==> config.mk <==
export PLATFORM = asap7
export DESIGN_NAME = fpmul_pipe
export DESIGN_NICKNAME = d
export VERILOG_FILES = /design/src/rtl/fpmath_pkg.sv /design/src/rtl/fp_unpack.sv /design/src/rtl/fpmul_pipe.sv
export SDC_FILE = /design/constraint.sdc
export NUM_CORES = 2
export LEC_CHECK = 0
export ABC_AREA = 1
export BUFFER_PORTS_ARGS = -buffer_cell BUFx4_ASAP7_75t_R
export CORE_MARGIN = 3
export CORE_UTILIZATION = 52
export CORNER = BC
export DETAILED_ROUTE_END_ITERATION = 8
export MAX_ROUTING_LAYER = M5
export PLACE_DENSITY = 0.81
export SLEW_MARGIN = 20
export SYNTH_ARGS = -nofsm -noshare
export SYNTH_HDL_FRONTEND = slang
export SYNTH_HIERARCHICAL = 1
export SYNTH_MINIMUM_KEEP_SIZE = 0
export SYNTH_SLANG_ARGS = --single-unit
==> constraint.sdc <==
# times in ps, capacitances in fF
create_clock -name clk -period 599 [get_ports clk]
set_input_delay 29.95 -clock clk [delete_from_list [all_inputs] [get_ports clk]]
set_output_delay 29.95 -clock clk [all_outputs]
set_load 10 [all_outputs]
==> src/rtl/fpmath_pkg.sv <==
// Shared definitions for the fpmath datapath: operand classes, flag bit positions,
// default format constants and the canonical quiet-NaN builder.
package fpmath_pkg;

    localparam int EXP_W_DEF = 8;
    localparam int MAN_W_DEF = 23;
    localparam int W         = 1 + EXP_W_DEF + MAN_W_DEF;
    localparam int BIAS      = 2**(EXP_W_DEF-1) - 1;
    localparam int EXP_MAX   = 2**EXP_W_DEF - 1;

    typedef enum logic [1:0] {ZERO, NORM, INF, NAN} fp_class_e;

    localparam int FLG_INV = 3;
    localparam int FLG_OVF = 2;
    localparam int FLG_UNF = 1;
    localparam int FLG_INX = 0;

    // Word is built in 64 bits; callers keep the low 1+exp_w+man_w bits.
    function automatic logic [63:0] qnan_bits(input int exp_w, input int man_w);
        logic [63:0] r;
        r = '0;
        for (int i = 0; i < exp_w; i++) r[man_w+i] = 1'b1;
        r[man_w-1] = 1'b1;
        return r;
    endfunction

endpackage

==> src/rtl/fp_unpack.sv <==
// Splits one operand into sign/exponent/significand and classifies it.
// Subnormals flush to zero; NaN/inf/zero report an all-zero significand.
module fp_unpack
    import fpmath_pkg::*;
#(
    parameter int EXP_W = 8,
    parameter int MAN_W = 23
) (
    input  logic [EXP_W+MAN_W:0] x,
    output logic                 sgn,
    output logic [EXP_W-1:0]     exp_o,
    output logic [MAN_W:0]       sig,
    output logic [1:0]           cls,
    output logic                 snan
);
    logic [MAN_W-1:0] frac;

    always_comb begin
        sgn   = x[EXP_W+MAN_W];
        exp_o = x[EXP_W+MAN_W-1:MAN_W];
        frac  = x[MAN_W-1:0];
        cls   = NORM;
        sig   = {1'b1, frac};
        snan  = 1'b0;
        if (exp_o == '0) begin
            cls = ZERO;
            sig = '0;
        end else if (&exp_o) begin
            sig = '0;
            if (frac == '0) begin
                cls = INF;
            end else begin
                cls  = NAN;
                snan = ~frac[MAN_W-1];
            end
        end
    end

endmodule

==> src/rtl/fpmul_pipe.sv <==
// Three-stage pipelined FP multiplier (unpack/exponent, significand product,
// normalise/round/pack) with a single global stall driven by output back-pressure.
module fpmul_pipe
    import fpmath_pkg::*;
#(
    parameter int EXP_W = 8,
    parameter int MAN_W = 23,
    parameter int ROUND = 1
) (
    input  logic                 clk,
    input  logic                 rst,
    input  logic                 in_valid,
    output logic                 in_ready,
    input  logic [EXP_W+MAN_W:0] a,
    input  logic [EXP_W+MAN_W:0] b,
    output logic                 out_valid,
    input  logic                 out_ready,
    output logic [EXP_W+MAN_W:0] c,
    output logic [3:0]           flags,
    output logic                 over_mul_under
);
    localparam int WD = 1 + EXP_W + MAN_W;
    localparam int PW = 2*MAN_W + 2;
    localparam int EW = EXP_W + 2;
    localparam logic signed [EW-1:0] BIAS_S = EW'(2**(EXP_W-1) - 1);
    localparam logic signed [EW-1:0] EMAX_S = EW'(2**EXP_W - 1);
    localparam logic signed [EW-1:0] EONE_S = EW'(1);
    localparam logic signed [EW-1:0] EZERO_S = EW'(0);
    localparam logic [63:0] QNAN64 = qnan_bits(EXP_W, MAN_W);
    localparam logic [WD-1:0] QNAN = QNAN64[WD-1:0];

    // Special-case result is resolved in S1 and rides along, overriding S3 arithmetic.
    typedef struct packed {
        logic                 sign;
        logic signed [EW-1:0] esum;
        logic                 spec;
        logic [WD-1:0]        spc_c;
        logic [3:0]           spc_f;
    } hdr_t;

    typedef struct packed {
        hdr_t           h;
        logic [MAN_W:0] siga;
        logic [MAN_W:0] sigb;
    } s1_t;

    typedef struct packed {
        hdr_t          h;
        logic [PW-1:0] prod;
    } s2_t;

    logic             sgn_a, sgn_b, snan_a, snan_b;
    logic [EXP_W-1:0] exp_a, exp_b;
    logic [MAN_W:0]   sig_a, sig_b;
    logic [1:0]       cls_a, cls_b;

    fp_unpack #(.EXP_W(EXP_W), .MAN_W(MAN_W)) u_unpack_a (
        .x(a), .sgn(sgn_a), .exp_o(exp_a), .sig(sig_a), .cls(cls_a), .snan(snan_a)
    );
    fp_unpack #(.EXP_W(EXP_W), .MAN_W(MAN_W)) u_unpack_b (
        .x(b), .sgn(sgn_b), .exp_o(exp_b), .sig(sig_b), .cls(cls_b), .snan(snan_b)
    );

    logic             stall, adv;
    logic [2:0]       vld_pipe_q, vld_pipe_d;
    s1_t              s1_q, s1_d;
    s2_t              s2_q, s2_d;
    logic [WD-1:0]    c_q, c_d;
    logic [3:0]       flags_q, flags_d;
    logic             nan_any, inf_any, zero_any, inf_zero, s1_sign;

    assign stall          = vld_pipe_q[2] & ~out_ready;
    assign adv            = ~stall;
    assign in_ready       = adv;
    assign out_valid      = vld_pipe_q[2];
    assign c              = c_q;
    assign flags          = flags_q;
    assign over_mul_under = flags_q[FLG_OVF] | flags_q[FLG_UNF];

    always_comb begin
        nan_any  = (cls_a == NAN) | (cls_b == NAN);
        inf_any  = (cls_a == INF) | (cls_b == INF);
        zero_any = (cls_a == ZERO) | (cls_b == ZERO);
        inf_zero = inf_any & zero_any;
        s1_sign  = sgn_a ^ sgn_b;
        s1_d     = s1_q;
        if (adv) begin
            s1_d.h.sign  = s1_sign;
            s1_d.h.esum  = $signed({2'b00, exp_a}) + $signed({2'b00, exp_b}) - BIAS_S;
            s1_d.h.spec  = nan_any | inf_any | zero_any;
            s1_d.h.spc_f = '0;
            s1_d.h.spc_f[FLG_INV] = inf_zero | snan_a | snan_b;
            if (nan_any | inf_zero)
                s1_d.h.spc_c = QNAN;
            else if (inf_any)
                s1_d.h.spc_c = {s1_sign, {EXP_W{1'b1}}, {MAN_W{1'b0}}};
            else
                s1_d.h.spc_c = {s1_sign, {(WD-1){1'b0}}};
            s1_d.siga = sig_a;
            s1_d.sigb = sig_b;
        end
    end

    always_comb begin
        s2_d = s2_q;
        if (adv) begin
            s2_d.h    = s1_q.h;
            s2_d.prod = PW'(s1_q.siga) * PW'(s1_q.sigb);
        end
    end

    logic [PW-1:0]        norm;
    logic signed [EW-1:0] e_n, e_r;
    logic [MAN_W:0]       mant, mant_r;
    logic                 guard, sticky, inc;
    logic [WD-1:0]        res_c;
    logic [3:0]           res_f;

    always_comb begin
        norm   = s2_q.prod[PW-1] ? s2_q.prod : (s2_q.prod << 1);
        e_n    = s2_q.h.esum + (s2_q.prod[PW-1] ? EONE_S : EZERO_S);
        mant   = norm[PW-1 -: MAN_W+1];
        guard  = norm[PW-2-MAN_W];
        sticky = |norm[PW-3-MAN_W:0];
        inc    = (ROUND != 0) && guard && (sticky || mant[0]);
        // A rounding carry wraps the hidden bit to 0 and leaves the fraction all-zero.
        mant_r = mant + {{MAN_W{1'b0}}, inc};
        e_r    = mant_r[MAN_W] ? e_n : e_n + EONE_S;
        res_f  = '0;
        res_f[FLG_INX] = guard | sticky;
        if (e_r >= EMAX_S) begin
            res_c = {s2_q.h.sign, {EXP_W{1'b1}}, {MAN_W{1'b0}}};
            res_f[FLG_OVF] = 1'b1;
            res_f[FLG_INX] = 1'b1;
        end else if (e_r <= EZERO_S) begin
            res_c = {s2_q.h.sign, {(WD-1){1'b0}}};
            res_f[FLG_UNF] = 1'b1;
            res_f[FLG_INX] = |s2_q.prod;
        end else begin
            res_c = {s2_q.h.sign, e_r[EXP_W-1:0], mant_r[MAN_W-1:0]};
        end
        if (s2_q.h.spec) begin
            res_c = s2_q.h.spc_c;
            res_f = s2_q.h.spc_f;
        end

        vld_pipe_d = adv ? {vld_pipe_q[1:0], in_valid} : vld_pipe_q;
        c_d        = c_q;
        flags_d    = flags_q;
        if (adv && vld_pipe_q[1]) begin
            c_d     = res_c;
            flags_d = res_f;
        end
    end

    always_ff @(posedge clk) begin
        if (rst) begin
            vld_pipe_q <= '0;
            s1_q       <= '0;
            s2_q       <= '0;
            c_q        <= '0;
            flags_q    <= '0;
        end else begin
            vld_pipe_q <= vld_pipe_d;
            s1_q       <= s1_d;
            s2_q       <= s2_d;
            c_q        <= c_d;
            flags_q    <= flags_d;
        end
    end

endmodule

==> flow_summary.ini <==
[power]
power.total_mw = 5.19
max-vdd-ir-drop_mv = 7.50
powerDensity_nw_per_um2 = 11200
leakagePower_nw = 339

[timing]
slew_headroom = 0.285
fin_crit_sh = 1.05
fin_crit_ps = 627
fmax_mhz = 1590
finalHoldViolations = 0
rsz0062_at_grt = true
finalSetupViolations = 26
slew_viol_final = 0
fin_worst_skew_ps = 9.39
tightestPinTransition_ps = 229
finalWorstSetupSlack_ps = -28.2

[status]
status = complete, but fails checks
violations = negative setup slack

[routing]
num_vias = 29400
ant_nets = 0
dr.first_iter.drc_count = 599
vias_per_cell = 6.68
dr.pass1.iters = 4
routed_wl_um = 9290
drc_errors = 0
post_drt_wl_per_cell_um = 2.11

[hold_path]
hp-class = primary input to flop

[clock_network]
cts_root_buf = BUFx8
clk_latency_ps = 65
cts_tree = built
numCtsBuffers = 17
clock_sinks = 167
cts.path.max_buffers = 2
htree_levels = 4
path_clk_slew_ps = 14

[layout]
ff_latch_area_sq_um = 48.8
diodes = 0
area_growth_pct = 14.2
final_common_cell = INVx1
layout_common_cells = INVx1 (992), NOR2x1 (653), FAx1 (481), BUFx3 (315), XOR2x2 (198)
final_nets = 4682
fillers = 3378
multi_input_area_sq_um = 299
drive_gt1_frac = 0.301

[worst_setup_path]
cp.arrival_ps = 676
crit_type = flop to flop
start_kind = flop
cp-end-kind = flop
cp_max_fo = 5
cp.required_ps = 647

[synth]
syn_nets = 4337
synthDistinctLibCells = 42
synth_area_per_cell_sq_um = 0.108
yosysWarnings = 34
ys_ff_latch = 167
synth_cells = 3788
seq_area_frac_synth = 0.119
synth_area_sq_um = 408

[global_route]
grt_pass1_vias = 28200
grt_util_all_layers = 0.127
grt_first_pass_wirelength_um = 14700
grt_max_degree = 144
overflow = 0

[place]
routabilityCongestion = 0.691
place_hpwl_um = 7800
place_ws_ps = -39.7
port_buffers = 106

[floorplanning]
die_width_um = 34.0
core_sq_um = 770
row_count = 102
die_h_um = 34.0
start_util = 0.529
pin_count = 107
die_area_sq_um = 1160

[run]
maxCapViolCount = 0
[synth_stat cells]
| library cell | count | share of area |
|---|---|---|
| AND5x1 | 3 | 0.00086 |
| NAND3x2 | 6 | 0.0043 |
| AND3x2 | 40 | 0.010 |
| BUFx6f | 7 | 0.0025 |
| OA211x2 | 18 | 0.0052 |
| OR4x1 | 4 | 0.0010 |
| MAJx2 | 1 | 0.00032 |
| BUFx2 | 197 | 0.035 |
| OR2x2 | 12 | 0.0026 |
| DFFHQNx1 | 167 | 0.12 |
| AO22x1 | 1 | 0.00032 |
| AOI22x1 | 4 | 0.0014 |
| NOR2x2 | 6 | 0.0021 |
| OAI22x1 | 1 | 0.00036 |
| NOR3x2 | 3 | 0.0021 |
| BUFx3 | 7 | 0.0015 |
| AOI221x1 | 3 | 0.0015 |
| BUFx12f | 5 | 0.0032 |
| AND4x1 | 10 | 0.0025 |
| INVx1 | 1008 | 0.11 |
| AO32x1 | 9 | 0.0026 |
| NAND3x1 | 29 | 0.011 |
| NAND2x1 | 178 | 0.038 |
| AND3x1 | 42 | 0.0090 |
| BUFx4f | 1 | 0.00029 |
| AOI21x1 | 128 | 0.037 |
| NOR3x1 | 8 | 0.0031 |
| AOI211x1 | 2 | 0.00086 |
| FAx1 | 481 | 0.24 |
| INVx2 | 5 | 0.00072 |
| OR5x1 | 4 | 0.0011 |
| AND2x2 | 148 | 0.032 |
| XOR2x2 | 198 | 0.078 |
| NAND2x2 | 4 | 0.0014 |
| OAI21x1 | 27 | 0.0077 |
| NOR2x1 | 674 | 0.14 |
| AND2x4 | 2 | 0.00072 |
| AO221x1 | 3 | 0.0011 |
| OA21x2 | 140 | 0.035 |
| XNOR2x2 | 36 | 0.014 |
| AO21x1 | 163 | 0.035 |
| AND4x2 | 3 | 0.00086 |
[state kept, by name, indices dropped and copies added (netlist names)]
signal	count
flags	4
s1_q	64
s2_q	64
c	32
vld_pipe_q	3
[worst max-delay path, stage by stage, from the launching register on]
cell      delay (ps)
DFFHQNx1          46
BUFx6f            21
BUFx6f            16
NOR2x1            12
FAx1              32
INVx1             14
FAx1              37
INVx1             16
FAx1              51
XOR2x2            34
XOR2x2            27
FAx1              28
INVx1             13
FAx1              44
OR2x2             26
NAND2x1            9
OA21x2            18
NAND2x1            8
AOI22x1           13
AO21x1            18
NAND2x1           11
NAND2x1           15
AOI21x1           13
OAI21x1           16
AO21x2            21
AO21x1            16
XNOR2x2           26
AOI21x1            8
[where the power goes]
part | leakage [nW] | internal, mW | switching, mW
clock | 8.17 | 0.356 | 0.225
sequential | 27.2 | 0.541 | 0.0492
combinational | 304 | 2.12 | 1.89
total | 339 | 3.02 | 2.17
[cell type report]
type | count | area share
Inverter | 1013 | 0.0960
Clock buffer | 22 | 0.0150
Sequential cell | 167 | 0.105
Clock inverter | 10 | 0.00542
Multi-Input combinational cell | 2391 | 0.642
Tap cell | 256 | 0.0160
Timing Repair Buffer | 543 | 0.121
[kinds of logic (layout without fill, tap and decap cells)]
group / after synthesis / count (layout) / share of synthesized area
compound gates: 499 / 499 / 0.128
xor+xnor: 234 / 234 / 0.0921
simple gates: 1176 / 1176 / 0.268
flops: 167 / 167 / 0.119
buf+inv: 1230 / 1588 / 0.152
fa+ha+maj: 482 / 482 / 0.241
[metal layers]
metal | vias to the layer above | wire (um) | global-route usage
M1 | 10600 | - | -
M2 | 16400 | 2850 | 0.218
M3 | 2190 | 4770 | 0.207
M4 | 181 | 1510 | 0.0382
M5 | 0 | 160 | 0.0103
M6 | 0 | 0 | -
M7 | - | 0 | -
[what timing repair did]
item,in CTS,in global routing
endpoints found under the setup margin,24,30
cloned,3,0
resized for setup,37,24
hold endpoints to repair,7,0
hold buffers,7,0
setup buffers,57,22
pin swaps,137,82
[worst paths after layout]
check                 from  endpoint  slack [ps]  cells after the start
hold reg to reg   s1_q[85]  s2_q[85]          27                      1
setup / recovery   s1_q[2]  s2_q[36]         -28                     27
hold / removal       a[24]  s1_q[86]           1                      3
setup reg to reg   s1_q[2]  s2_q[36]         -28                     27
[metrics by stage]
| stage | setup TNS (ps) | cells | util | area, sq um | hold WS [ps] |
|---|---|---|---|---|---|
| 3_3_place_gp | -530 | 4283 | 0.578 | 445 | 35.1 |
| 3_5_place_dp | -665 | 4283 | 0.578 | 445 | 35.4 |
| 6_report | -470 | 4402 | 0.604 | 465 | 1.31 |
| 5_1_grt | -1086 | 4402 | 0.604 | 465 | 1.11 |
| 2_1_floorplan | -138 | 3788 | - | 411 | 34.3 |
| 4_1_cts | -208 | 4381 | 0.600 | 462 | 0.981 |
Note: power is estimated with default switching activity, not from simulation.
